This run uses the IHP SG13G2 PDK with a modified .lib file. The gates' delay, capacitance and power values were changed, so the results differ from those of the original IHP SG13G2. The other PDK files (.lef, .gds, wire RC) are unchanged.

**config.mk**
```make
export PLATFORM = ihp-sg13g2
export DESIGN_NAME = display_mux_flat
export DESIGN_NICKNAME = d
export VERILOG_FILES = /design/src/rtl/clock_pkg.sv /design/src/rtl/display_mux_if.sv /design/src/rtl/seg7_decode.sv /design/src/rtl/display_mux.sv /design/src/flat_wrapper.sv
export SDC_FILE = /design/constraint.sdc
export NUM_CORES = 1
export LEC_CHECK = 0
export ABC_AREA = 1
export BUFFER_PORTS_ARGS = -buffer_cell sg13g2_buf_4
export CORE_ASPECT_RATIO = 1.2
export CORE_MARGIN = 20
export CORE_UTILIZATION = 51
export CTS_CLUSTER_DIAMETER = 30
export DETAILED_ROUTE_END_ITERATION = 7
export GPL_ROUTABILITY_DRIVEN = 0
export LIB_FILES = /design/modified/sg13g2_stdcell_typ_1p20V_25C.lib
export PLACE_DENSITY = 0.78
export SYNTH_ARGS = -nofsm -noshare
export SYNTH_HDL_FRONTEND = slang
export SYNTH_SLANG_ARGS = --single-unit
```
**constraint.sdc**
```tcl
create_clock -name clk -period 0.8 [get_ports clk]
set_input_delay 0.08 -clock clk [delete_from_list [all_inputs] [get_ports clk]]
set_output_delay 0.08 -clock clk [all_outputs]
set_load 0.02 [all_outputs]
```
**src/rtl/clock_pkg.sv**
```systemverilog
// Shared display constants: slot geometry and seven-segment patterns {g,f,e,d,c,b,a}.
package clock_pkg;

   localparam int unsigned SLOTS = 6;
   localparam int unsigned IDX_W = $clog2(SLOTS);

   typedef logic [IDX_W-1:0] idx_t;
   typedef logic [3:0]       bcd_t;
   typedef logic [6:0]       seg_t;

   localparam idx_t IDX_LAST = idx_t'(SLOTS - 1);

   localparam seg_t SEG_DASH  = 7'b1000000;
   localparam seg_t SEG_BLANK = 7'b0000000;

   // Element n is the pattern for digit n.
   localparam logic [9:0][6:0] SEG_DIGITS = {
      7'b1101111,  // 9
      7'b1111111,  // 8
      7'b0000111,  // 7
      7'b1111101,  // 6
      7'b1101101,  // 5
      7'b1100110,  // 4
      7'b1001111,  // 3
      7'b1011011,  // 2
      7'b0000110,  // 1
      7'b0111111   // 0
   };

endpackage

```
**src/rtl/display_mux_if.sv**
```systemverilog
// Time digits in, multiplexed segment drive out.
interface display_mux_if;
   import clock_pkg::*;

   logic       ena;
   logic [3:0] sec_lo;
   logic [2:0] sec_hi;
   logic [3:0] min_lo;
   logic [2:0] min_hi;
   logic [3:0] hr_lo;
   logic [1:0] hr_hi;
   logic       lz_blank;
   logic       colon;
   seg_t       seg;
   logic       dp;
   logic [5:0] dig_n;
   logic       frame;

   modport master (
      output ena, sec_lo, sec_hi, min_lo, min_hi, hr_lo, hr_hi, lz_blank, colon,
      input  seg, dp, dig_n, frame
   );

   modport slave (
      input  ena, sec_lo, sec_hi, min_lo, min_hi, hr_lo, hr_hi, lz_blank, colon,
      output seg, dp, dig_n, frame
   );

endinterface

```
**src/rtl/seg7_decode.sv**
```systemverilog
// Combinational BCD to seven-segment decode; non-decimal codes show a dash.
module seg7_decode
   import clock_pkg::*;
(
   input  bcd_t i_bcd,
   input  logic i_blank,
   output seg_t o_seg
);

   always_comb begin
      o_seg = SEG_DASH;
      if (i_blank) begin
         o_seg = SEG_BLANK;
      end else if (i_bcd <= 4'd9) begin
         o_seg = SEG_DIGITS[i_bcd];
      end
   end

endmodule

```
**src/rtl/display_mux.sv**
```systemverilog
// Six-digit time display scanner: prescaled slot rotation with per-slot dead time,
// fed from a snapshot taken once per frame so a frame never shows a torn time.
module display_mux
   import clock_pkg::*;
#(
   parameter int unsigned SCAN_DIV  = 1000,
   parameter int unsigned BLANK_CYC = 8
) (
   input logic         clk,
   input logic         res,
   display_mux_if.slave io_bus
);

   localparam int unsigned PCNT_W = $clog2(SCAN_DIV);
   localparam logic [PCNT_W-1:0] PCNT_LAST = PCNT_W'(SCAN_DIV - 1);
   localparam logic [PCNT_W-1:0] BLANK_END = PCNT_W'(BLANK_CYC);

   logic [PCNT_W-1:0] r_pcnt;
   idx_t              r_idx;
   bcd_t              r_snap [SLOTS];
   seg_t              r_seg;
   logic              r_dp;
   logic [SLOTS-1:0]  r_dig_n;
   logic              r_frame;

   logic             w_wrap;
   logic             w_last_slot;
   logic             w_active;
   logic             w_lz;
   bcd_t             w_bcd;
   seg_t             w_seg;
   logic [SLOTS-1:0] w_sel_n;

   assign w_wrap      = (r_pcnt == PCNT_LAST);
   assign w_last_slot = (r_idx == IDX_LAST);
   assign w_active    = (r_pcnt >= BLANK_END);
   assign w_bcd       = r_snap[r_idx];
   assign w_lz        = io_bus.lz_blank && w_last_slot && (w_bcd == 4'd0);
   assign w_sel_n     = ~({{(SLOTS-1){1'b0}}, 1'b1} << r_idx);

   seg7_decode u_decode (
      .i_bcd   (w_bcd),
      .i_blank (w_lz),
      .o_seg   (w_seg)
   );

   always_ff @(posedge clk or posedge res) begin
      if (res) begin
         r_pcnt  <= '0;
         r_idx   <= '0;
         r_seg   <= SEG_BLANK;
         r_dp    <= 1'b0;
         r_dig_n <= '1;
         r_frame <= 1'b0;
         for (int i = 0; i < SLOTS; i++) begin
            r_snap[i] <= '0;
         end
      end else begin
         r_frame <= io_bus.ena && w_wrap && w_last_slot;
         if (io_bus.ena) begin
            r_pcnt <= w_wrap ? '0 : r_pcnt + PCNT_W'(1);
            if (w_wrap) begin
               r_idx <= w_last_slot ? '0 : r_idx + idx_t'(1);
            end
            if (w_wrap && w_last_slot) begin
               r_snap[0] <= io_bus.sec_lo;
               r_snap[1] <= {1'b0, io_bus.sec_hi};
               r_snap[2] <= io_bus.min_lo;
               r_snap[3] <= {1'b0, io_bus.min_hi};
               r_snap[4] <= io_bus.hr_lo;
               r_snap[5] <= {2'b00, io_bus.hr_hi};
            end
            // Outputs reflect the pre-edge slot state, hence one cycle behind it.
            r_seg   <= w_seg;
            r_dig_n <= (w_active && !w_lz) ? w_sel_n : '1;
            r_dp    <= io_bus.colon && (r_idx == idx_t'(2) || r_idx == idx_t'(4)) && w_active;
         end
      end
   end

   assign io_bus.seg   = r_seg;
   assign io_bus.dp    = r_dp;
   assign io_bus.dig_n = r_dig_n;
   assign io_bus.frame = r_frame;

endmodule
```
**src/flat_wrapper.sv**
```systemverilog
// flat-port wrapper written by rule: the top's interface ports become plain ports
module display_mux_flat import clock_pkg::*;
#(
   parameter int unsigned SCAN_DIV  = 1000,
   parameter int unsigned BLANK_CYC = 8
)
  (clk, res, io_bus_ena, io_bus_sec_lo, io_bus_sec_hi, io_bus_min_lo, io_bus_min_hi, io_bus_hr_lo, io_bus_hr_hi, io_bus_lz_blank, io_bus_colon, io_bus_seg, io_bus_dp, io_bus_dig_n, io_bus_frame);
  display_mux_if io_bus_i ();
  input logic clk;
  input logic res;
  input wire logic [$bits(io_bus_i.ena)-1:0] io_bus_ena;
  input wire logic [$bits(io_bus_i.sec_lo)-1:0] io_bus_sec_lo;
  input wire logic [$bits(io_bus_i.sec_hi)-1:0] io_bus_sec_hi;
  input wire logic [$bits(io_bus_i.min_lo)-1:0] io_bus_min_lo;
  input wire logic [$bits(io_bus_i.min_hi)-1:0] io_bus_min_hi;
  input wire logic [$bits(io_bus_i.hr_lo)-1:0] io_bus_hr_lo;
  input wire logic [$bits(io_bus_i.hr_hi)-1:0] io_bus_hr_hi;
  input wire logic [$bits(io_bus_i.lz_blank)-1:0] io_bus_lz_blank;
  input wire logic [$bits(io_bus_i.colon)-1:0] io_bus_colon;
  output wire logic [$bits(io_bus_i.seg)-1:0] io_bus_seg;
  output wire logic [$bits(io_bus_i.dp)-1:0] io_bus_dp;
  output wire logic [$bits(io_bus_i.dig_n)-1:0] io_bus_dig_n;
  output wire logic [$bits(io_bus_i.frame)-1:0] io_bus_frame;
  assign io_bus_i.ena = io_bus_ena;
  assign io_bus_i.sec_lo = io_bus_sec_lo;
  assign io_bus_i.sec_hi = io_bus_sec_hi;
  assign io_bus_i.min_lo = io_bus_min_lo;
  assign io_bus_i.min_hi = io_bus_min_hi;
  assign io_bus_i.hr_lo = io_bus_hr_lo;
  assign io_bus_i.hr_hi = io_bus_hr_hi;
  assign io_bus_i.lz_blank = io_bus_lz_blank;
  assign io_bus_i.colon = io_bus_colon;
  assign io_bus_seg = io_bus_i.seg;
  assign io_bus_dp = io_bus_i.dp;
  assign io_bus_dig_n = io_bus_i.dig_n;
  assign io_bus_frame = io_bus_i.frame;
  display_mux #(.SCAN_DIV(SCAN_DIV), .BLANK_CYC(BLANK_CYC)) u_core (.clk(clk), .res(res), .io_bus(io_bus_i));
endmodule
```
**ihp-sg13g2_excerpts/config.mk**
```make
# From ihp-sg13g2/config.mk (excerpt)
# A value set with ?= is a default, which the design's own settings replace.
export DONT_USE_CELLS += \
sg13g2_lgcp_1 \
sg13g2_sighold \
sg13g2_slgcp_1 \
sg13g2_dfrbp_2
export IO_PLACER_V ?= Metal2
export IO_PLACER_H ?= Metal3
export CORE_MARGIN ?= 17.5
export PLACE_DENSITY ?= 0.65
export MIN_ROUTING_LAYER    ?= Metal2
export MAX_ROUTING_LAYER    ?= Metal5
```
**ihp-sg13g2_excerpts/tech.lef**
```lef
# From ihp-sg13g2/lef/sg13g2_tech.lef (excerpt)
LAYER Metal1
  TYPE ROUTING ;
  DIRECTION HORIZONTAL ;
  PITCH 0.42 ;
  WIDTH 0.16 ;
END Metal1
LAYER Metal2
  TYPE ROUTING ;
  DIRECTION VERTICAL ;
  PITCH 0.48 ;
  WIDTH 0.20 ;
END Metal2
LAYER Metal3
  TYPE ROUTING ;
  DIRECTION HORIZONTAL ;
  PITCH 0.42 ;
  WIDTH 0.20 ;
END Metal3
LAYER Metal4
  TYPE ROUTING ;
  DIRECTION VERTICAL ;
  PITCH 0.48 ;
  WIDTH 0.20 ;
END Metal4
LAYER Metal5
  TYPE ROUTING ;
  DIRECTION HORIZONTAL ;
  PITCH 0.42 ;
  WIDTH 0.20 ;
END Metal5
# From ihp-sg13g2/lef/sg13g2_stdcell.lef (excerpt)
SITE CoreSite
  CLASS CORE ;
  SIZE 0.48 BY 3.78 ;
END CoreSite
```
**ihp-sg13g2_excerpts/setRC.tcl**
```tcl
# From ihp-sg13g2/setRC.tcl (excerpt)
# kohm/um and pF/um, for estimates until the routed wires are extracted.
set_layer_rc -layer Metal2 -resistance 2.53519E-03 -capacitance 1.69121E-04
set_layer_rc -layer Metal3 -resistance 1.54329E-03 -capacitance 1.82832E-04
set_layer_rc -layer Metal4 -resistance 6.31424E-04 -capacitance 1.66454E-04
set_layer_rc -layer Metal5 -resistance 6.84051E-04 -capacitance 8.57431E-05
set_wire_rc -signal -resistance 2.07259E-03 -capacitance 1.73072E-04
set_wire_rc -clock -resistance 2.48603E-03 -capacitance 1.44812E-04
```
**ihp-sg13g2_excerpts/modified/cells.lib**
```liberty
/* Modified .lib (not the original IHP SG13G2 values) */
/* An excerpt, not the whole library; the values are the modified ones that the flow read. Cells:
   for some kinds of gate, the type with the most total area after synthesis of run 1. It also
   covers part of the worst setup path after layout of run 1. Some of that path's arcs have their
   delay table, with only the index points near the path's slews and loads. Further tables are
   examples, with their first few index points only. Everything else is left out. */
/* /design/modified/sg13g2_stdcell_typ_1p20V_25C.lib (modified) */
library (sg13g2_stdcell_typ_1p20V_25C) {
  delay_model : table_lookup;
  capacitive_load_unit (1,pf);
  leakage_power_unit : "1pW";
  time_unit : "1ns";
  voltage_unit : "1V";
  nom_voltage : 1.2;
  power_lut_template (POWER_7x7ds1) {
    variable_1 : input_transition_time;
    variable_2 : total_output_net_capacitance;
  }
  lu_table_template (TIMING_DELAY_7x7ds1) {
    variable_1 : input_net_transition;
    variable_2 : total_output_net_capacitance;
  }
  power_lut_template (passive_POWER_7x1ds1) {
    variable_1 : input_transition_time;
  }
  cell (sg13g2_a21oi_2) {
    area : 14.5152;
    cell_leakage_power : 446.445;
    pin (Y) {
      direction : "output";
      function : "!((A1*A2)+B1)";
      timing () {
        related_pin : "A1";
        timing_sense : negative_unate;
        timing_type : combinational;
        cell_rise (TIMING_DELAY_7x7ds1) {
          index_1 ("0.0186, 0.0966, 0.174");
          index_2 ("0.001, 0.0468");
          values ( \
            "0.0367127, 0.153527", \
            "0.0578762, 0.181368", \
            "0.0690061, 0.204698" \
          );
        }
      }
    }
    pin (A1) {
      direction : "input";
      capacitance : 0.00499921;
      rise_capacitance : 0.00495197;
      fall_capacitance : 0.00504645;
    }
    pin (A2) {
      direction : "input";
      capacitance : 0.00522904;
      rise_capacitance : 0.00530737;
      fall_capacitance : 0.00515071;
    }
    pin (B1) {
      direction : "input";
      capacitance : 0.00485049;
      rise_capacitance : 0.00497222;
      fall_capacitance : 0.00472876;
    }
  }
  cell (sg13g2_and3_1) {
    area : 12.7008;
    cell_leakage_power : 224.393;
    pin (X) {
      direction : "output";
      function : "(A*B*C)";
      timing () {
        related_pin : "A";
        timing_sense : positive_unate;
        timing_type : combinational;
        cell_rise (TIMING_DELAY_7x7ds1) {
          index_1 ("0.0186, 0.0966");
          index_2 ("0.001, 0.0234");
          values ( \
            "0.0503442, 0.0926845", \
            "0.068152, 0.110778" \
          );
        }
      }
    }
    pin (A) {
      direction : "input";
      capacitance : 0.00248501;
      rise_capacitance : 0.00247803;
      fall_capacitance : 0.00249197;
    }
    pin (B) {
      direction : "input";
      capacitance : 0.00246412;
      rise_capacitance : 0.0025054;
      fall_capacitance : 0.00242284;
    }
    pin (C) {
      direction : "input";
      capacitance : 0.00247203;
      rise_capacitance : 0.00252508;
      fall_capacitance : 0.00241898;
    }
  }
  cell (sg13g2_buf_16) {
    area : 45.36;
    cell_leakage_power : 1731.74;
    pin (X) {
      direction : "output";
      function : "A";
    }
    pin (A) {
      direction : "input";
      capacitance : 0.0148334;
      rise_capacitance : 0.0150821;
      fall_capacitance : 0.0145847;
    }
  }
  cell (sg13g2_buf_2) {
    area : 9.072;
    pin (X) {
      direction : "output";
      function : "A";
      timing () {
        related_pin : "A";
        timing_sense : positive_unate;
        timing_type : combinational;
        cell_fall (TIMING_DELAY_7x7ds1) {
          index_1 ("0.0186, 0.0966");
          index_2 ("0.001, 0.0468");
          values ( \
            "0.0427334, 0.0857976", \
            "0.0681301, 0.112104" \
          );
        }
      }
    }
    pin (A) {
      direction : "input";
      capacitance : 0.00227876;
      rise_capacitance : 0.00231681;
      fall_capacitance : 0.0022407;
    }
  }
  cell (sg13g2_dfrbpq_1) {
    area : 48.9888;
    cell_leakage_power : 1306.92;
    pin (Q) {
      direction : "output";
      function : "IQ";
    }
    pin (CLK) {
      direction : "input";
      capacitance : 0.00232653;
      rise_capacitance : 0.00249425;
      fall_capacitance : 0.00213085;
      internal_power () {
        rise_power (passive_POWER_7x1ds1) {
          index_1 ("0.0186, 0.0966");
          values ( \
            "0.0112677, 0.0108737" \
          );
        }
      }
    }
    pin (D) {
      direction : "input";
      capacitance : 0.00119248;
      rise_capacitance : 0.00118401;
      fall_capacitance : 0.00120096;
    }
    pin (RESET_B) {
      direction : "input";
      capacitance : 0.00427279;
      rise_capacitance : 0.00428114;
      fall_capacitance : 0.00426584;
    }
    ff (IQ,IQN) {
      clear : "RESET_B'";
      clocked_on : "CLK";
      next_state : "D";
    }
  }
  cell (sg13g2_dfrbpq_2) {
    area : 50.8032;
    pin (Q) {
      direction : "output";
      function : "IQ";
      timing () {
        related_pin : "CLK";
        timing_sense : non_unate;
        timing_type : rising_edge;
        cell_fall (TIMING_DELAY_7x7ds1) {
          index_1 ("0.0186, 0.0966");
          index_2 ("0.001, 0.0468");
          values ( \
            "0.113421, 0.155835", \
            "0.138974, 0.181338" \
          );
        }
      }
    }
    pin (CLK) {
      direction : "input";
      capacitance : 0.00233441;
      rise_capacitance : 0.00250242;
      fall_capacitance : 0.0021384;
    }
    pin (D) {
      direction : "input";
      capacitance : 0.00119556;
      rise_capacitance : 0.0011872;
      fall_capacitance : 0.00120392;
    }
    pin (RESET_B) {
      direction : "input";
      capacitance : 0.0043098;
      rise_capacitance : 0.00431851;
      fall_capacitance : 0.00430256;
    }
    ff (IQ,IQN) {
      clear : "RESET_B'";
      clocked_on : "CLK";
      next_state : "D";
    }
  }
  cell (sg13g2_inv_1) {
    area : 5.4432;
    cell_leakage_power : 134.827;
    pin (Y) {
      direction : "output";
      function : "!(A)";
    }
    pin (A) {
      direction : "input";
      capacitance : 0.00217926;
      rise_capacitance : 0.00221859;
      fall_capacitance : 0.00213994;
    }
  }
  cell (sg13g2_inv_2) {
    area : 7.2576;
    pin (Y) {
      direction : "output";
      function : "!(A)";
      timing () {
        related_pin : "A";
        timing_sense : negative_unate;
        timing_type : combinational;
        cell_rise (TIMING_DELAY_7x7ds1) {
          index_1 ("0.0186, 0.0966, 0.174");
          index_2 ("0.001, 0.0468, 0.078");
          values ( \
            "0.0125173, 0.0590115, 0.0892843", \
            "0.0235644, 0.0887012, 0.120188", \
            "0.0289286, 0.112073, 0.147339" \
          );
        }
      }
    }
    pin (A) {
      direction : "input";
      capacitance : 0.00431291;
      rise_capacitance : 0.00439006;
      fall_capacitance : 0.00423575;
    }
  }
  cell (sg13g2_mux2_1) {
    area : 18.144;
    cell_leakage_power : 645.408;
    pin (X) {
      direction : "output";
      function : "(!S*A0)+(S*A1)";
      timing () {
        related_pin : "A0";
        timing_sense : positive_unate;
        timing_type : combinational;
        cell_rise (TIMING_DELAY_7x7ds1) {
          index_1 ("0.0186, 0.0966, 0.174");
          index_2 ("0.001, 0.0234");
          values ( \
            "0.0404365, 0.076582", \
            "0.0586134, 0.0949291", \
            "0.0709826, 0.107755" \
          );
        }
      }
      internal_power () {
        related_pin : "S";
        rise_power (POWER_7x7ds1) {
          index_1 ("0.0186, 0.0966");
          index_2 ("0.001, 0.0234");
          values ( \
            "0.00916754, 0.00955194", \
            "0.00907528, 0.0094402" \
          );
        }
      }
    }
    pin (A0) {
      direction : "input";
      capacitance : 0.00255811;
      rise_capacitance : 0.00259717;
      fall_capacitance : 0.00251903;
    }
    pin (A1) {
      direction : "input";
      capacitance : 0.00265384;
      rise_capacitance : 0.00269275;
      fall_capacitance : 0.00261493;
    }
    pin (S) {
      direction : "input";
      capacitance : 0.00464629;
      rise_capacitance : 0.00468886;
      fall_capacitance : 0.00460371;
    }
  }
  cell (sg13g2_nand2_1) {
    area : 7.2576;
    cell_leakage_power : 147.867;
    pin (Y) {
      direction : "output";
      function : "!(A*B)";
      timing () {
        related_pin : "A";
        timing_sense : negative_unate;
        timing_type : combinational;
        cell_fall (TIMING_DELAY_7x7ds1) {
          index_1 ("0.0186, 0.0966");
          index_2 ("0.001, 0.0234");
          values ( \
            "0.020803, 0.085658", \
            "0.0365225, 0.114263" \
          );
        }
      }
    }
    pin (A) {
      direction : "input";
      capacitance : 0.00259734;
      rise_capacitance : 0.00263488;
      fall_capacitance : 0.0025598;
    }
    pin (B) {
      direction : "input";
      capacitance : 0.00268031;
      rise_capacitance : 0.00278643;
      fall_capacitance : 0.00257418;
    }
  }
  cell (sg13g2_nand3_1) {
    area : 9.072;
    pin (Y) {
      direction : "output";
      function : "!(A*B*C)";
      timing () {
        related_pin : "B";
        timing_sense : negative_unate;
        timing_type : combinational;
        cell_rise (TIMING_DELAY_7x7ds1) {
          index_1 ("0.0186, 0.0966, 0.174");
          index_2 ("0.001, 0.0234, 0.039");
          values ( \
            "0.0203807, 0.0642358, 0.0941312", \
            "0.0393624, 0.0941319, 0.124835", \
            "0.0497699, 0.118269, 0.15219" \
          );
        }
      }
    }
    pin (A) {
      direction : "input";
      capacitance : 0.00259179;
      rise_capacitance : 0.00262417;
      fall_capacitance : 0.00255942;
    }
    pin (B) {
      direction : "input";
      capacitance : 0.00270854;
      rise_capacitance : 0.00280342;
      fall_capacitance : 0.00261366;
    }
    pin (C) {
      direction : "input";
      capacitance : 0.00268125;
      rise_capacitance : 0.00279023;
      fall_capacitance : 0.00257228;
    }
  }
  cell (sg13g2_nor2_1) {
    area : 7.2576;
    cell_leakage_power : 125.214;
    pin (Y) {
      direction : "output";
      function : "!(A+B)";
      timing () {
        related_pin : "A";
        timing_sense : negative_unate;
        timing_type : combinational;
        cell_rise (TIMING_DELAY_7x7ds1) {
          index_1 ("0.0186, 0.0966, 0.174");
          index_2 ("0.001, 0.0234, 0.039");
          values ( \
            "0.039431, 0.162542, 0.246934", \
            "0.061674, 0.191798, 0.276474", \
            "0.0737599, 0.217324, 0.30308" \
          );
        }
      }
    }
    pin (A) {
      direction : "input";
      capacitance : 0.00297987;
      rise_capacitance : 0.00295194;
      fall_capacitance : 0.0030078;
    }
    pin (B) {
      direction : "input";
      capacitance : 0.00286068;
      rise_capacitance : 0.00293291;
      fall_capacitance : 0.00278843;
    }
  }
  cell (sg13g2_o21ai_1) {
    area : 9.072;
    cell_leakage_power : 220.354;
    pin (Y) {
      direction : "output";
      function : "!((A1+A2)*B1)";
      timing () {
        related_pin : "A1";
        timing_sense : negative_unate;
        timing_type : combinational;
        cell_rise (TIMING_DELAY_7x7ds1) {
          index_1 ("0.0186, 0.0966");
          index_2 ("0.001, 0.0234");
          values ( \
            "0.035426, 0.118522", \
            "0.0505346, 0.135697" \
          );
        }
      }
      timing () {
        related_pin : "A2";
        timing_sense : negative_unate;
        timing_type : combinational;
        cell_fall (TIMING_DELAY_7x7ds1) {
          index_1 ("0.0186, 0.0966, 0.174");
          index_2 ("0.001, 0.0234, 0.039");
          values ( \
            "0.0208409, 0.0708467, 0.104866", \
            "0.0331598, 0.0894327, 0.123891", \
            "0.0398938, 0.104756, 0.140847" \
          );
        }
      }
      internal_power () {
        related_pin : "B1";
        rise_power (POWER_7x7ds1) {
          index_1 ("0.0186, 0.0966, 0.174");
          index_2 ("0.001, 0.0234, 0.039");
          values ( \
            "0.00182971, 0.00238457, 0.00237633", \
            "0.00166401, 0.00212956, 0.00217166", \
            "0.00182421, 0.00197327, 0.00212059" \
          );
        }
      }
    }
    pin (A1) {
      direction : "input";
      capacitance : 0.00256238;
      rise_capacitance : 0.00263278;
      fall_capacitance : 0.00249198;
    }
    pin (A2) {
      direction : "input";
      capacitance : 0.00253886;
      rise_capacitance : 0.00268093;
      fall_capacitance : 0.00239678;
    }
    pin (B1) {
      direction : "input";
      capacitance : 0.00243932;
      rise_capacitance : 0.00250771;
      fall_capacitance : 0.00237093;
    }
  }
  cell (sg13g2_or2_1) {
    area : 9.072;
    cell_leakage_power : 145.917;
    pin (X) {
      direction : "output";
      function : "(A+B)";
      timing () {
        related_pin : "A";
        timing_sense : positive_unate;
        timing_type : combinational;
        cell_rise (TIMING_DELAY_7x7ds1) {
          index_1 ("0.0186, 0.0966");
          index_2 ("0.001, 0.0234");
          values ( \
            "0.0298744, 0.0648407", \
            "0.0495711, 0.0848148" \
          );
        }
      }
    }
    pin (A) {
      direction : "input";
      capacitance : 0.00182687;
      rise_capacitance : 0.00181988;
      fall_capacitance : 0.00183386;
    }
    pin (B) {
      direction : "input";
      capacitance : 0.00169987;
      rise_capacitance : 0.00173823;
      fall_capacitance : 0.0016615;
    }
  }
  cell (sg13g2_xnor2_1) {
    area : 14.5152;
    cell_leakage_power : 510.29;
    pin (Y) {
      direction : "output";
      function : "!(A^B)";
      timing () {
        related_pin : "A";
        timing_sense : non_unate;
        timing_type : combinational;
        cell_rise (TIMING_DELAY_7x7ds1) {
          index_1 ("0.0186, 0.0966");
          index_2 ("0.001, 0.0234, 0.039");
          values ( \
            "0.0380773, 0.13049, 0.193443", \
            "0.0573565, 0.153008, 0.216215" \
          );
        }
      }
    }
    pin (A) {
      direction : "input";
      capacitance : 0.00460987;
      rise_capacitance : 0.00463708;
      fall_capacitance : 0.00458265;
    }
    pin (B) {
      direction : "input";
      capacitance : 0.00417241;
      rise_capacitance : 0.00418988;
      fall_capacitance : 0.00415495;
    }
  }
}
```
(results with the modified .lib)
# Yosys cells after proc, flatten, opt, wreduce, memory -nomap -nowiden
# Memories as Yosys holds them, arrays and structs flattened.
# Index checks and enable logic that the tools add are counted.
[word_totals] out_inout_bits=15 word_cells=48 rom_bits=112 register_bits=48 ramBits=0 latchBits=0 n_memories=1
[classes] reduce_logical=13 addsub=2 n_eq_ne=4 n_shift=1 mux=9 multipliers=0 bitwise_logic=2 order_cmp=4 div_mod_pow=0
[mem_list] name="(name not given)" depth=16 width=7 read_ports=1 rd_clocked_by_memory_dff=0 write_ports=0 line="seg7_decode.sv:15" rtl="o_seg = SEG_DIGITS[i_bcd];"
[op_table] cell="2-to-1 mux 7 bit" count=3
[op_table] cell="binary-select mux 4 bit (select 3 bit)" count=1
[op_table] cell="adder 10 x 1 -> 10 bit, second input constant" count=1
[op_table] cell="equality test 10 bit, second input constant" count=1
[op_table] cell=">= comparator 10 x 4 -> 1 bit, second input constant" count=1
[op_table] cell="2-to-1 mux 10 bit" count=1
[op_table] cell="logical AND 1 bit" count=8
[op_table] cell="2-to-1 mux 4 bit" count=2
[op_table] cell="equality test 3 bit, second input constant" count=2
[op_table] cell="2-to-1 mux 6 bit" count=1
[op_table] cell="inverter 6 bit" count=1
[op_table] cell="<< shifter 1 x 3 -> 6 bit, first input constant" count=1
[op_table] cell="less-than comparator 4 x 5 -> 1 bit, second input constant" count=1
[op_table] cell=">= comparator 4 bit, second input constant" count=1
[op_table] cell="<= comparator 4 bit, second input constant" count=1
[op_table] cell="zero test 4 bit" count=1
[op_table] cell="inverter 3 -> 4 bit" count=1
[op_table] cell="AND reduction 2 bit" count=2
[op_table] cell="adder 3 x 1 -> 3 bit, second input constant" count=1
[op_table] cell="equality test 3 x 2 -> 1 bit, second input constant" count=1
[op_table] cell="2-to-1 mux 3 bit" count=1
[op_table] cell="zero test 1 bit" count=1
[op_table] cell="logical OR 1 bit" count=1

# Longest topological paths before layout
# Gate-level depths: netlist of run 1.
[logic_depth] word_depth=9 depth_mapped=15 depth_no_buf=14

# Cells and area by module
# A second synthesis of run 1 with hierarchy kept.
[hier_totals] cells_unflattened=286 hier_area_um2=4369.1
[modules_own_cells] module="display_mux" area_per_inst_um2=4122.3 cells_per_inst=253 instances=1
[modules_own_cells] module="seg7_decode" area_per_inst_um2=246.8 cells_per_inst=33 instances=1

# Least setup slack after synthesis of run 1
# OpenSTA, ideal clock, no wires.
[synth_timing] kind="flip-flop to flip-flop" startpoint="register u_core.r_idx[1]" endpoint="register u_core.r_dig_n[0], in the netlist u_core.io_bus.dig_n[0]" path_stages_with_launch=13 path_buffers=1 path_slack_ns=0.141 synth_period_minus_slack_ns=0.659 arrival_time_ns=0.580 required_time_ns=0.721 cell_sequence="dfrbpq_1 buf_16 inv_8 nand2_2 inv_2 nand2_2 inv_2 nand2_2 nand2_2 inv_4 nand3_1 o21ai_1 o21ai_1"
[synth_via] elab_chain_cells=9 elab_cells_between_ends=13 cone_classes="1 x eq/ne; 1 x shift; 4 x mux; 2 x bitwise; 5 x reduce/logical"
[synth_lines] item="start: declaration" line="display_mux.sv:19" rtl="idx_t r_idx;"
[synth_lines] item="start signal: assignment" line="display_mux.sv:63" rtl="r_idx <= w_last_slot ? '0 : r_idx + idx_t'(1);"
[synth_lines] item="inverter 3 -> 4 bit (not written as such)" line="display_mux.sv:37" rtl="assign w_bcd = r_snap[r_idx];"
[synth_lines] item="binary-select mux 4 bit (select 3 bit)" line="display_mux.sv:37"
[synth_lines] item="2-to-1 mux 4 bit (not written as such) (2 in series)" line="display_mux.sv:37"
[synth_lines] item="zero test 4 bit" line="display_mux.sv:38" rtl="assign w_lz = io_bus.lz_blank && w_last_slot && (w_bcd == 4'd0);"
[synth_lines] item="logical AND 1 bit" line="display_mux.sv:38"
[synth_lines] item="zero test 1 bit" line="display_mux.sv:75" rtl="r_dig_n <= (w_active && !w_lz) ? w_sel_n : '1;"
[synth_lines] item="logical AND 1 bit" line="display_mux.sv:75"
[synth_lines] item="2-to-1 mux 6 bit *" line="display_mux.sv:75"
[synth_lines] item="end signal: assignment" line="display_mux.sv:75"
[synth_lines] item="end: declaration" line="display_mux.sv:23" rtl="logic [SLOTS-1:0] r_dig_n;"
# Mark *: on every way between the ends. The rest lies on a longest branch, timed or not. The select of a mux whose other input is x is not followed.
# A chain may end at the register's enable or synchronous reset.

# Worst setup path in the final report of run 1
[layout_timing] startpoint="register u_core.r_idx[0]" endpoint="register u_core.r_seg[1], in the netlist u_core.io_bus.seg[1]"
[layout_via] elab_chain_cells=8 elab_cells_between_ends=13 cone_classes="1 x order compare; 1 x eq/ne; 6 x mux; 1 x bitwise; 3 x reduce/logical; 1 x memory"
[layout_lines] item="inverter 3 -> 4 bit (not written as such)" line="display_mux.sv:37"
[layout_lines] item="binary-select mux 4 bit (select 3 bit)" line="display_mux.sv:37"
[layout_lines] item="2-to-1 mux 4 bit (not written as such) (2 in series)" line="display_mux.sv:37"
[layout_lines] item="memory read (16 x 7 bit)"
[layout_lines] item="2-to-1 mux 7 bit (not written as such)" line="seg7_decode.sv:15"
[layout_lines] item="2-to-1 mux 7 bit" line="seg7_decode.sv:14" rtl="end else if (i_bcd <= 4'd9) begin"
[layout_lines] item="2-to-1 mux 7 bit *" line="seg7_decode.sv:12" rtl="if (i_blank) begin"
[layout_lines] item="end signal: assignment" line="display_mux.sv:74" rtl="r_seg <= w_seg;"
[layout_lines] item="end: declaration" line="display_mux.sv:21" rtl="seg_t r_seg;"
# Marked as above.

# The excerpt's cells in the synthesized netlist of run 1
[synth_cell_usage] cell="dfrbpq_1" count=48 total_area_um2=2351.5
[synth_cell_usage] cell="o21ai_1" count=38 total_area_um2=344.7
[synth_cell_usage] cell="mux2_1" count=18 total_area_um2=326.6
[synth_cell_usage] cell="nand2_1" count=38 total_area_um2=275.8
[synth_cell_usage] cell="nand3_1" count=26 total_area_um2=235.9
[synth_cell_usage] cell="inv_1" count=38 total_area_um2=206.8
[synth_cell_usage] cell="buf_16" count=2 total_area_um2=90.7
[synth_cell_usage] cell="xnor2_1" count=4 total_area_um2=58.1
[synth_cell_usage] cell="nor2_1" count=6 total_area_um2=43.5
[synth_cell_usage] cell="and3_1" count=3 total_area_um2=38.1
[synth_cell_usage] cell="inv_2" count=5 total_area_um2=36.3
[synth_cell_usage] cell="a21oi_2" count=1 total_area_um2=14.5
[synth_cell_usage] cell="or2_1" count=1 total_area_um2=9.1
[synth_cell_usage] cell="types not in the excerpt (12)" count=28 total_area_um2=313.9
[synth_cell_usage] cell="total" count=256 total_area_um2=4345.5

# Cell delays on the worst setup path of the routed design of run 1
# Loads are pin plus wire capacitance. Wire resistance can move a delay away from a plain table lookup.
[layout_launch] kind="flip-flop to flip-flop" launch_clk_at_ns=0.1476
[layout_arcs] cell="dfrbpq_2" pins="CLK->Q" edge_in_out="rise->fall" input_wire_delay_ns=0.0000 in_slew_ns=0.0286 fanout=5 load_pF=0.0200 cell_delay_ns=0.1342 out_arrival_ns=0.2818
[layout_arcs] cell="buf_2" pins="A->X" edge_in_out="fall->fall" input_wire_delay_ns=0.0001 in_slew_ns=0.0294 fanout=7 load_pF=0.0257 cell_delay_ns=0.0694 out_arrival_ns=0.3513
[layout_arcs] cell="nand3_1" pins="B->Y" edge_in_out="fall->rise" input_wire_delay_ns=0.0002 in_slew_ns=0.0358 fanout=1 load_pF=0.0066 cell_delay_ns=0.0362 out_arrival_ns=0.3877
[layout_arcs] cell="nand2_1" pins="A->Y" edge_in_out="rise->fall" input_wire_delay_ns=0.0001 in_slew_ns=0.0317 fanout=1 load_pF=0.0047 cell_delay_ns=0.0346 out_arrival_ns=0.4224
[layout_arcs] cell="o21ai_1" pins="A1->Y" edge_in_out="fall->rise" input_wire_delay_ns=0.0000 in_slew_ns=0.0276 fanout=1 load_pF=0.0039 cell_delay_ns=0.0481 out_arrival_ns=0.4705
[layout_arcs] cell="nand2_1" pins="A->Y" edge_in_out="rise->fall" input_wire_delay_ns=0.0000 in_slew_ns=0.0395 fanout=4 load_pF=0.0172 cell_delay_ns=0.0744 out_arrival_ns=0.5450
[layout_arcs] cell="inv_2" pins="A->Y" edge_in_out="fall->rise" input_wire_delay_ns=0.0002 in_slew_ns=0.0750 fanout=4 load_pF=0.0143 cell_delay_ns=0.0378 out_arrival_ns=0.5830
[layout_arcs] cell="nand3_1" pins="A->Y" edge_in_out="rise->fall" input_wire_delay_ns=0.0000 in_slew_ns=0.0312 fanout=3 load_pF=0.0105 cell_delay_ns=0.0735 out_arrival_ns=0.6566
[layout_arcs] cell="o21ai_1" pins="A1->Y" edge_in_out="fall->rise" input_wire_delay_ns=0.0000 in_slew_ns=0.0740 fanout=5 load_pF=0.0186 cell_delay_ns=0.1123 out_arrival_ns=0.7689
[layout_arcs] cell="o21ai_1" pins="A2->Y" edge_in_out="rise->fall" input_wire_delay_ns=0.0002 in_slew_ns=0.1121 fanout=1 load_pF=0.0074 cell_delay_ns=0.0510 out_arrival_ns=0.8201
[layout_capture] arrival_time_ns=0.8202 required_time_ns=0.8695 path_slack_ns=0.0494

(results with the modified .lib)
==> results of run 1 <==
-- metrics by stage --
| step | cells | setup slack, ns | cell area [µm²] |
|---|---|---|---|
| global placement | 308 | 0.07069 | 4908 |
| finish | 320 | 0.04935 | 5080 |
| detailed placement | 308 | 0.03667 | 4908 |
| global route | 320 | -0.007141 | 5080 |
| floorplan | 256 | 0.1205 | 4345 |
| CTS | 317 | 0.02886 | 5039 |
-- path summary, 6_finish.rpt --
check                                       startpoint                     end  slack, ns  cells past startpoint
worst max-delay path                   u_core.r_idx[0]    u_core.io_bus.seg[1]       0.05                      9
worst min-delay path                  io_bus_sec_lo[2]       u_core.r_snap[22]       0.03                      3
worst max register to register         u_core.r_idx[0]    u_core.io_bus.seg[1]       0.05                      9
worst min register to register  u_core.io_bus.dig_n[1]  u_core.io_bus.dig_n[1]       0.18                      2
max in group asynchronous                          res       u_core.r_snap[16]       0.43                      4
min in group asynchronous                          res        u_core.r_pcnt[9]       0.16                      2
-- power breakdown --
| part | internal [mW] | switching, mW |
|---|---|---|
| Combinational | 0.585 | 0.698 |
| Clock | 0.401 | 0.412 |
| Sequential | 3.92 | 0.166 |
-- logic make-up after synthesis --
group | count (synthesis) | share of synthesized area, %
buf+inv | 53 | 10.06
flops | 48 | 54.11
xor+xnor | 5 | 1.670
compound gates | 40 | 8.476
simple gates | 92 | 18.16
mux | 18 | 7.516
-- state kept, by name (all words and copies together) (netlist names) --
register,count
u_core.io_bus.dp,1
u_core.r_pcnt,10
u_core.r_snap,20
u_core.io_bus.seg,7
u_core.r_idx,3
u_core.io_bus.frame,1
u_core.io_bus.dig_n,6
-- per-layer routing --
metal / global-route usage, % / up-vias / part of all wire [%]
Metal4: 0.1911 / 0 / 3.7
Metal1: - / 991 / -
Metal5: 0 / - / 0
Metal3: 8.307 / 35 / 42
Metal2: 15.40 / 758 / 54
-- layout by cell type (no fill, tap or decap), drive strengths merged --
cell type | synthesis | layout
nand2 | 47 | 47
and3 | 3 | 3
dfrbpq | 48 | 48
xnor2 | 4 | 4
nand3 | 26 | 26
o21ai | 38 | 38
buf | 8 | 72
or2 | 1 | 1
nor2 | 8 | 8
a21oi | 2 | 2
nand2b | 3 | 3
nand4 | 2 | 2
mux2 | 18 | 18
nor3 | 2 | 2
xor2 | 1 | 1
inv | 45 | 45
-- cell type report --
cell class / instances / area share (%)
Clock buffer: 9 / 2.571
Inverter: 45 / 5.429
Multi-Input combinational cell: 155 / 30.64
Sequential cell: 48 / 46.39
Timing Repair Buffer: 63 / 14.96
-- cell usage after synthesis (2+ instances only) --
cell	number
and3_1	3
buf_1	3
buf_16	2
buf_4	2
dfrbpq_1	48
inv_1	38
inv_2	5
mux2_1	18
nand2_1	38
nand2_2	9
nand2b_1	3
nand3_1	26
nand4_1	2
nor2_1	6
nor2_2	2
nor3_1	2
o21ai_1	38
xnor2_1	4
-- worst max-delay path, cell delays in order (launching register included) --
cell and delay (ns):
dfrbpq_2 0.13, buf_2 0.07, nand3_1 0.04, nand2_1 0.03
o21ai_1 0.05, nand2_1 0.07, inv_2 0.04, nand3_1 0.07
o21ai_1 0.11, o21ai_1 0.05
-- repair_timing --
action	in CTS	in global routing
endpoints found under the setup margin	0	18
setup buffers	0	3
gates resized for setup	0	8
==> summary.txt, run 1 <==
Status
  • Status: completed

Detailed routing
  • DR WL Metal3: 2.894 mm
  • Wire length per cell: 21.47 µm
  • Drt total wl: 6.871 mm
  • Metal4 Wirelength: 254 µm
  • Via Count: 1784
  • Metal2 WL: 3.722 mm
  • Vias per Instance: 5.575
  • DR DRC count: 0
  • Post-route ant nets: 0
  • Initial DRT Pass Iterations: 4
  • Drt initial violations: 74

Synth
  • Mapped Cells: 256
  • FF+latch count, synth: 48
  • Area leader, netlist: dfrbpq_1
  • Cell Area, Synth: 4345 µm²
  • Syn Nets: 281
  • Post-synthesis sequential area ratio: 54.11%
  • Synth top area cells: dfrbpq_1 (54%), o21ai_1 (7.9%), mux2_1 (7.5%)
  • Syn avg cell area: 16.97 µm²
  • Synth Warn #: 1
  • Top cell type's share of synthesized area: 54.11%
  • Synth cell types: 25
  • Ys flop type: dfrbpq_1

STA
  • Final setup fails: 0
  • Max Freq: 1332 MHz
  • WHS: 0.03227 ns
  • Crit path time final: 0.7507 ns
  • Setup TNS: 0 ns
  • Final Slew Violations: 0
  • Clock Skews: 0.004337 ns
  • Max-fanout violation count: 0
  • Tightest Pin Transition: 0.1386 ns
  • Part of the cycle the worst path needs: 93.83%
  • Worst slew margin: 94.47%
  • Fin. Hold Viols: 0

Cells and area
  • Footprint of the multi-input gates: 1557 µm²
  • # diodes: 0
  • Area Overhead vs Synth: 16.91%
  • Final #Nets: 347
  • Fin util: 61.54%
  • Fraction of layout instances using a drive strength above 1: 25.00%
  • Seq. cell area: 2357 µm²
  • Fill count: 441

Critical path
  • Worst path required time: 0.87 ns
  • Startpoint types: flip-flop
  • Worst-path fanout max: 7
  • Crit path kind: reg -> reg
  • Worst Path Arrival: 0.82 ns
  • Crit. End Element: flip-flop

Die
  • # Taps: 0
  • Core Region: 8256 µm²
  • Chip height: 141.1 µm
  • Die area: 17540 µm²
  • IO Pins: 40
  • Starting Density: 52.64%
  • DIE WIDTH: 124.3 µm
  • Row Count: 26

Clocking
  • CTS tree: built
  • Clock transition at path regs: 0.03 ns
  • Root buffer cell: buf_4
  • Clock sink count: 48
  • Clock Latency Late Sink: 0.15 ns
  • CTS Buffer Depth: 2
  • Htree depth: 3
  • Cts bufs inserted: 9
  • Post-CTS Hold Buffers: 0

Power
  • Leak: 393.7 nW
  • VDD IR max: 0.01031 V
  • Overall Power: 6.178 mW
  • PD cells: 1216 nW/µm²

Placed design
  • Post-DP HPWL: 5.571 mm
  • Buffers on Ports: 39

GRT
  • Number of global-route vias before repair: 1781
  • First-pass GRT wire length: 10.79 mm
  • GRT Overall Usage: 5.721%
  • Largest net degree at the start of global routing: 9
  • Global route overflow: 0
  • Initial antenna violation count: 0

Run
  • Total of max-cap violations: 0

Min path
  • HP Class: in -> reg
Power figures use the tool's default switching activity.
==> inputs of run 2 (changes only) <==
MAX_ROUTING_LAYER = Metal4   (was not set)
PLACE_DENSITY = 0.86   (was 0.78)
(results with the modified .lib)
==> summary.txt, run 2 (synthesis results as in run 1) <==
Detailed routing
  • Drt initial violations: 79 (+6.8%)
  • DR WL Metal3: 2.863 mm (-1.1%)
  • Via Count: 1855 (+4.0%)
  • Initial DRT Pass Iterations: 4 (unchanged)
  • Post-route ant nets: 0 (unchanged)
  • DR DRC count: 0 (unchanged)
  • Metal2 WL: 3.611 mm (-3.0%)
  • Wire length per cell: 20.51 µm (-4.5%)
  • Vias per Instance: 5.638 (+1.1%)
  • Metal4 Wirelength: 273 µm (+7.5%)
  • Drt total wl: 6.747 mm (-1.8%)

Cells and area
  • # diodes: 0 (unchanged)
  • Top reg by flops: u_core.r_snap
  • Final #Nets: 356 (+2.6%)
  • Fraction of layout instances using a drive strength above 1: 23.10% (-1.9 points)
  • Commonest non-fill, non-tap cell in the layout: buf_4
  • Commonest non-fill, non-tap cells in the layout: buf_4 (48), dfrbpq_1 (45), o21ai_1 (38)
  • Non-filler cells, final: 329 (+2.8%)
  • Area Overhead vs Synth: 18.16%
  • Max reg flops: 20 (unchanged)

GRT
  • Global route overflow: 0 (unchanged)
  • GRT Overall Usage: 7.440% (+1.7 points)
  • Largest net degree at the start of global routing: 9 (unchanged)
  • First-pass GRT wire length: 10.35 mm (-4.1%)
  • Number of global-route vias before repair: 1782 (+0.056%)
  • Initial antenna violation count: 0 (unchanged)

STA
  • Fin. Hold Viols: 0 (unchanged)
  • Worst slew margin: 95.17% (+0.70 points)
  • Final Slew Violations: 0 (unchanged)
  • Max Freq: 1286 MHz (-3.5%)
  • Clock Skews: 0.003167 ns (-0.001170 ns)
  • Part of the cycle the worst path needs: 97.23% (+3.4 points)
  • Max-fanout violation count: 0 (unchanged)
  • Crit path time final: 0.7778 ns (+0.02715 ns)
  • Tightest Pin Transition: 0.1210 ns (-0.01756 ns)
  • Final setup fails: 0 (unchanged)
  • WHS: 0.03360 ns (+0.001332 ns)

Status
  • Status: completed

Clocking
  • Cts bufs inserted: 9 (unchanged)
  • CTS tree: built
  • CTS Buffer Depth: 2 (unchanged)
  • Root buffer cell: buf_4
  • Post-CTS Hold Buffers: 0 (unchanged)
  • Clock transition at path regs: 0.03 ns (about the same)
  • Clock sink count: 48 (unchanged)
  • Clock Latency Late Sink: 0.15 ns (about the same)
  • Htree depth: 3 (unchanged)

Critical path
  • Startpoint types: flip-flop
  • Reg2reg setup slack: 0.02 ns (-0.03 ns)
  • R2R depth: 10 (+1)
  • Worst-path fanout max: 4 (-3)
  • Worst Path Arrival: 0.85 ns (+0.03 ns)
  • Crit. End Element: flip-flop
  • Crit path kind: reg -> reg
  • RR Startpoint: u_core.r_idx[1]
  • Worst path required time: 0.87 ns (about the same)
  • Worst R2R End: u_core.io_bus.seg[3]

Die
  • DIE WIDTH: 124.3 µm (unchanged)
  • # Taps: 0 (unchanged)
  • Chip height: 141.1 µm (unchanged)
  • Starting Density: 52.64% (unchanged)
  • Row Count: 26 (unchanged)
  • Die area: 17540 µm² (unchanged)
  • IO Pins: 40 (unchanged)
  • Core Region: 8256 µm² (unchanged)

Min path
  • Hold Path Origin: io_bus_hr_lo[1]
  • HP Class: in -> reg
  • Hold Path End: u_core.r_snap[5]
  • WHS Path Cells: 3 (unchanged)

Power
  • PD cells: 1206 nW/µm² (-0.87%)
  • Leak: 391.4 nW (-0.59%)
  • VDD IR max: 0.01064 V (+3.2%)

Placed design
  • Post-DP HPWL: 5.437 mm (-2.4%)
  • Buffers on Ports: 39 (unchanged)
  • Dpl cells: 309 (+0.32%)

Run
  • Total of max-cap violations: 0 (unchanged)
-- run 2: cell count changes in the layout (fill, tap and decap cells not counted) --
cell     before  now
buf_1        16   29
buf_2         7    4
buf_4        49   48
inv_1        36   37
inv_2         7    6
nand2_1      38   37
nand2_2       9   10
-- run 2: timing repair --
action	CTS	global route
pin swaps	1	4
setup endpoints to repair	11	26
setup buffers	0	11
resized for setup	1	5
-- run 2: critical path, cell delays in order (launching register included) --
cell and delay [ns]:
dfrbpq_2 0.15, buf_1 0.07, nand3_1 0.03, nand2_1 0.04
o21ai_1 0.07, nand2_2 0.06, inv_2 0.03, nand3_1 0.07
o21ai_1 0.08, buf_1 0.07, o21ai_1 0.03
-- run 2: final cells by class --
| type | instances | area (µm²) |
|---|---|---|
| Fill cell | 427 | 3121 |
| Sequential cell | 48 | 2357 |
| Multi-Input combinational cell | 155 | 1560 |
| Timing Repair Buffer | 72 | 812.9 |
| Inverter | 45 | 274.0 |
| Clock buffer | 9 | 130.6 |
-- run 2: through the flow --
step / TNS (ns) / instance area [µm²] / setup WS, ns / utilization [%] / power, mW
floorplan: 0 / 4345 / 0.1205 / - / 4.939
global placement: 0 / 4910 / 0.03433 / 59.47 / 5.324
detailed placement: -0.05783 / 4910 / -0.009704 / 59.47 / 5.376
CTS: 0 / 5042 / 0.01321 / 61.08 / 6.183
global route: -0.1328 / 5135 / -0.02141 / 62.20 / 6.464
finish: 0 / 5135 / 0.02220 / 62.20 / 6.190
-- run 2: worst max path at each step --
stage,startpoint,endpoint,slack (ns)
5_1_grt,u_core.r_idx[1],u_core.io_bus.seg[3],-0.02
6_report,u_core.r_idx[1],u_core.io_bus.seg[3],0.02
2_1_floorplan,res,u_core.io_bus.dig_n[0],0.12
4_1_cts,u_core.r_idx[1],u_core.io_bus.dig_n[3],0.01
3_5_place_dp,u_core.r_idx[1],u_core.io_bus.dig_n[3],-0.01
3_3_place_gp,u_core.r_idx[1],u_core.io_bus.dig_n[1],0.03
-- run 2: report_power, final --
group | internal (mW) | total [mW] | switching [mW]
clock | 0.401 | 0.801 | 0.400
combinational | 0.598 | 1.31 | 0.710
sequential | 3.92 | 4.08 | 0.164
-- run 2: routing by layer --
metal / global-route usage [%] / up-vias / part of all wire (%)
Metal5: - / - / 0
Metal4: 0 / 0 / 4.0
Metal3: 8.025 / 53 / 42
Metal2: 14.09 / 793 / 54
Metal1: - / 1009 / -
==> inputs of run 3 (changes only) <==
CTS_BUF_LIST = sg13g2_buf_8 sg13g2_buf_16   (was not set)
PLACE_DENSITY = 0.78   (was 0.86)
(results with the modified .lib)
==> summary.txt, run 3 (synthesis results as in run 1) <==
Status
  • Status: completed

GRT
  • Number of global-route vias before repair: 1784 (+0.11%)
  • First-pass GRT wire length: 10.68 mm (+3.3%)
  • GRT Overall Usage: 7.920% (+0.48 points)
  • Largest net degree at the start of global routing: 9 (unchanged)
  • Initial antenna violation count: 0 (unchanged)
  • Global route overflow: 0 (unchanged)

Placed design
  • Buffers on Ports: 39 (unchanged)
  • Cell Area, Placed: 4908 µm² (about the same)
  • Post-DP HPWL: 5.571 mm (+2.5%)
  • Dpl cells: 308 (-0.32%)

Die
  • IO Pins: 40 (unchanged)
  • Core Region: 8256 µm² (unchanged)
  • Row Count: 26 (unchanged)
  • DIE WIDTH: 124.3 µm (unchanged)
  • Die area: 17540 µm² (unchanged)
  • Chip height: 141.1 µm (unchanged)
  • Starting Density: 52.64% (unchanged)
  • # Taps: 0 (unchanged)

Cells and area
  • Commonest non-fill, non-tap cells in the layout: dfrbpq_1 (46), buf_4 (39), nand2_1 (38), o21ai_1 (38), inv_1 (37)
  • Fill count: 430 (+0.70%)
  • Area Overhead vs Synth: 19.21%
  • Seq. cell area: 2355 µm² (about the same)
  • Top reg by flops: u_core.r_snap
  • Final #Nets: 349 (-2.0%)
  • Commonest non-fill, non-tap cell in the layout: dfrbpq_1
  • Max reg flops: 20 (unchanged)
  • # diodes: 0 (unchanged)
  • Final instance area: 5180 µm² (+0.88%)
  • Footprint of the multi-input gates: 1557 µm² (-0.23%)
  • Fraction of layout instances using a drive strength above 1: 23.91% (+0.81 points)
  • Non-filler cells, final: 322 (-2.1%)

STA
  • Fin. Hold Viols: 0 (unchanged)
  • Final Slew Violations: 0 (unchanged)
  • Crit path time final: 0.7608 ns (-0.01697 ns)
  • Max Freq: 1314 MHz (+2.2%)
  • Final setup fails: 0 (unchanged)
  • Part of the cycle the worst path needs: 95.10% (-2.1 points)
  • WHS: 0.06860 ns (+0.03500 ns)
  • Worst slew margin: 94.47% (-0.71 points)
  • Max-fanout violation count: 0 (unchanged)
  • Tightest Pin Transition: 0.1387 ns (+0.01772 ns)
  • Clock Skews: 0.002471 ns (-0.0006956 ns)

Critical path
  • Worst-path fanout max: 8 (+4)
  • Worst path top cell family by delay: simple AND/OR/NAND/NOR gates
  • Critical-path top delay cell: dfrbpq_2
  • Reg2reg setup slack: 0.04 ns (+0.02 ns)
  • Startpoint types: flip-flop
  • Worst path max stage delay: 0.15 ns (about the same)
  • Worst Path Arrival: 0.79 ns (-0.06 ns)
  • Worst path required time: 0.83 ns (-0.04 ns)
  • Crit. End Element: flip-flop
  • RR Startpoint: u_core.r_idx[1]
  • Buffer and inverter count on the worst path: 3 (unchanged)
  • Crit path kind: reg -> reg
  • CP Cell Sequence: buf_1 -> nand3_1 -> nand2_1 -> o21ai_1 -> nand2_1 -> inv_2 -> nand3_1 -> o21ai_1 -> buf_2 -> o21ai_1
  • Crit path top cell by count: o21ai_1
  • Worst R2R End: u_core.io_bus.dig_n[3]
  • R2R depth: 10 (unchanged)

Detailed routing
  • Drt initial violations: 70 (-11%)
  • Metal2 WL: 3.674 mm (+1.7%)
  • Via Count: 1838 (-0.92%)
  • Wire length per cell: 21.13 µm (+3.1%)
  • DR DRC count: 0 (unchanged)
  • Vias per Instance: 5.708 (+1.2%)
  • Post-route ant nets: 0 (unchanged)
  • Drt total wl: 6.805 mm (+0.86%)
  • DR WL Metal3: 2.906 mm (+1.5%)
  • Metal4 Wirelength: 224 µm (-18%)
  • DR top layer: Metal4
  • Initial DRT Pass Iterations: 4 (unchanged)

Power
  • Overall Power: 6.685 mW (+8.0%)
  • VDD IR max: 0.01391 V (+31%)
  • PD cells: 1291 nW/µm² (+7.0%)
  • Leak: 388.5 nW (-0.74%)

Clocking
  • Htree depth: 3 (unchanged)
  • Clock Latency Late Sink: 0.11 ns (-0.04 ns)
  • Cts bufs inserted: 9 (unchanged)
  • Root buffer cell: buf_8
  • CTS tree: built
  • Clock sink count: 48 (unchanged)
  • CTS Buffer Depth: 2 (unchanged)
  • Clock transition at path regs: 0.02 ns (about the same)

Min path
  • Hold Path Origin: io_bus_sec_lo[2]
  • Hold Path End: u_core.r_snap[22]
  • WHS Path Cells: 3 (unchanged)
  • HP Class: in -> reg

Run
  • Total of max-cap violations: 0 (unchanged)
==> run 3: report_power, final <==
part,switching (mW),internal (mW),total [mW]
combinational,0.693,0.616,1.31
sequential,0.171,3.92,4.10
clock,0.477,0.802,1.28
==> run 3: worst max-delay path by stage <==
| stage | end | cells after the start | startpoint |
|---|---|---|---|
| final | u_core.io_bus.dig_n[3] | 10 | u_core.r_idx[1] |
| after floorplan | u_core.io_bus.dig_n[0] | 1 | res |
| after detailed placement | u_core.io_bus.dig_n[2] | 9 | u_core.r_idx[1] |
| after global placement | u_core.r_snap[20] | 8 | io_bus_ena |
| after global routing | u_core.io_bus.dig_n[3] | 10 | u_core.r_idx[1] |
| after CTS | u_core.io_bus.dig_n[2] | 11 | u_core.r_idx[1] |
==> run 3: repair_timing <==
item / 4_1_cts / 5_1_grt
setup buffers: 0 / 5
endpoints found under the setup margin: 0 / 18
hold buffers: 0 / 0
gates resized for setup: 0 / 5
==> run 3: metal layers <==
metal | GRT usage [%] | vias to the layer above
Metal1 | - | 1001
Metal2 | 15.15 | 784
Metal3 | 8.427 | 53
Metal4 | 0 | 0
Metal5 | - | -
==> run 3: worst min-delay path: cells and delay by family <==
kind	cells	cell delay, ns
buffers and inverters	1	0.04
and+or+nand+nor	1	0.02
AOI/OAI and AO/OA	1	0.02
==> run 3: layout make-up <==
class                      count  share of cell area, %
timing repair buffer          65                  15.10
multi-input combinational    155                  30.05
inverter                      45                  5.289
clock buffer                   9                  4.098
sequential                    48                  45.46
==> run 3: through the flow <==
step / utilization, % / TNS, ns / setup WS [ns]
6_report: 62.75 / 0 / 0.03917
5_1_grt: 62.75 / -0.07645 / -0.01524
4_1_cts: 62.02 / 0 / 0.03282
3_5_place_dp: 59.45 / 0 / 0.03667
3_3_place_gp: 59.45 / 0 / 0.07069
2_1_floorplan: - / 0 / 0.1205
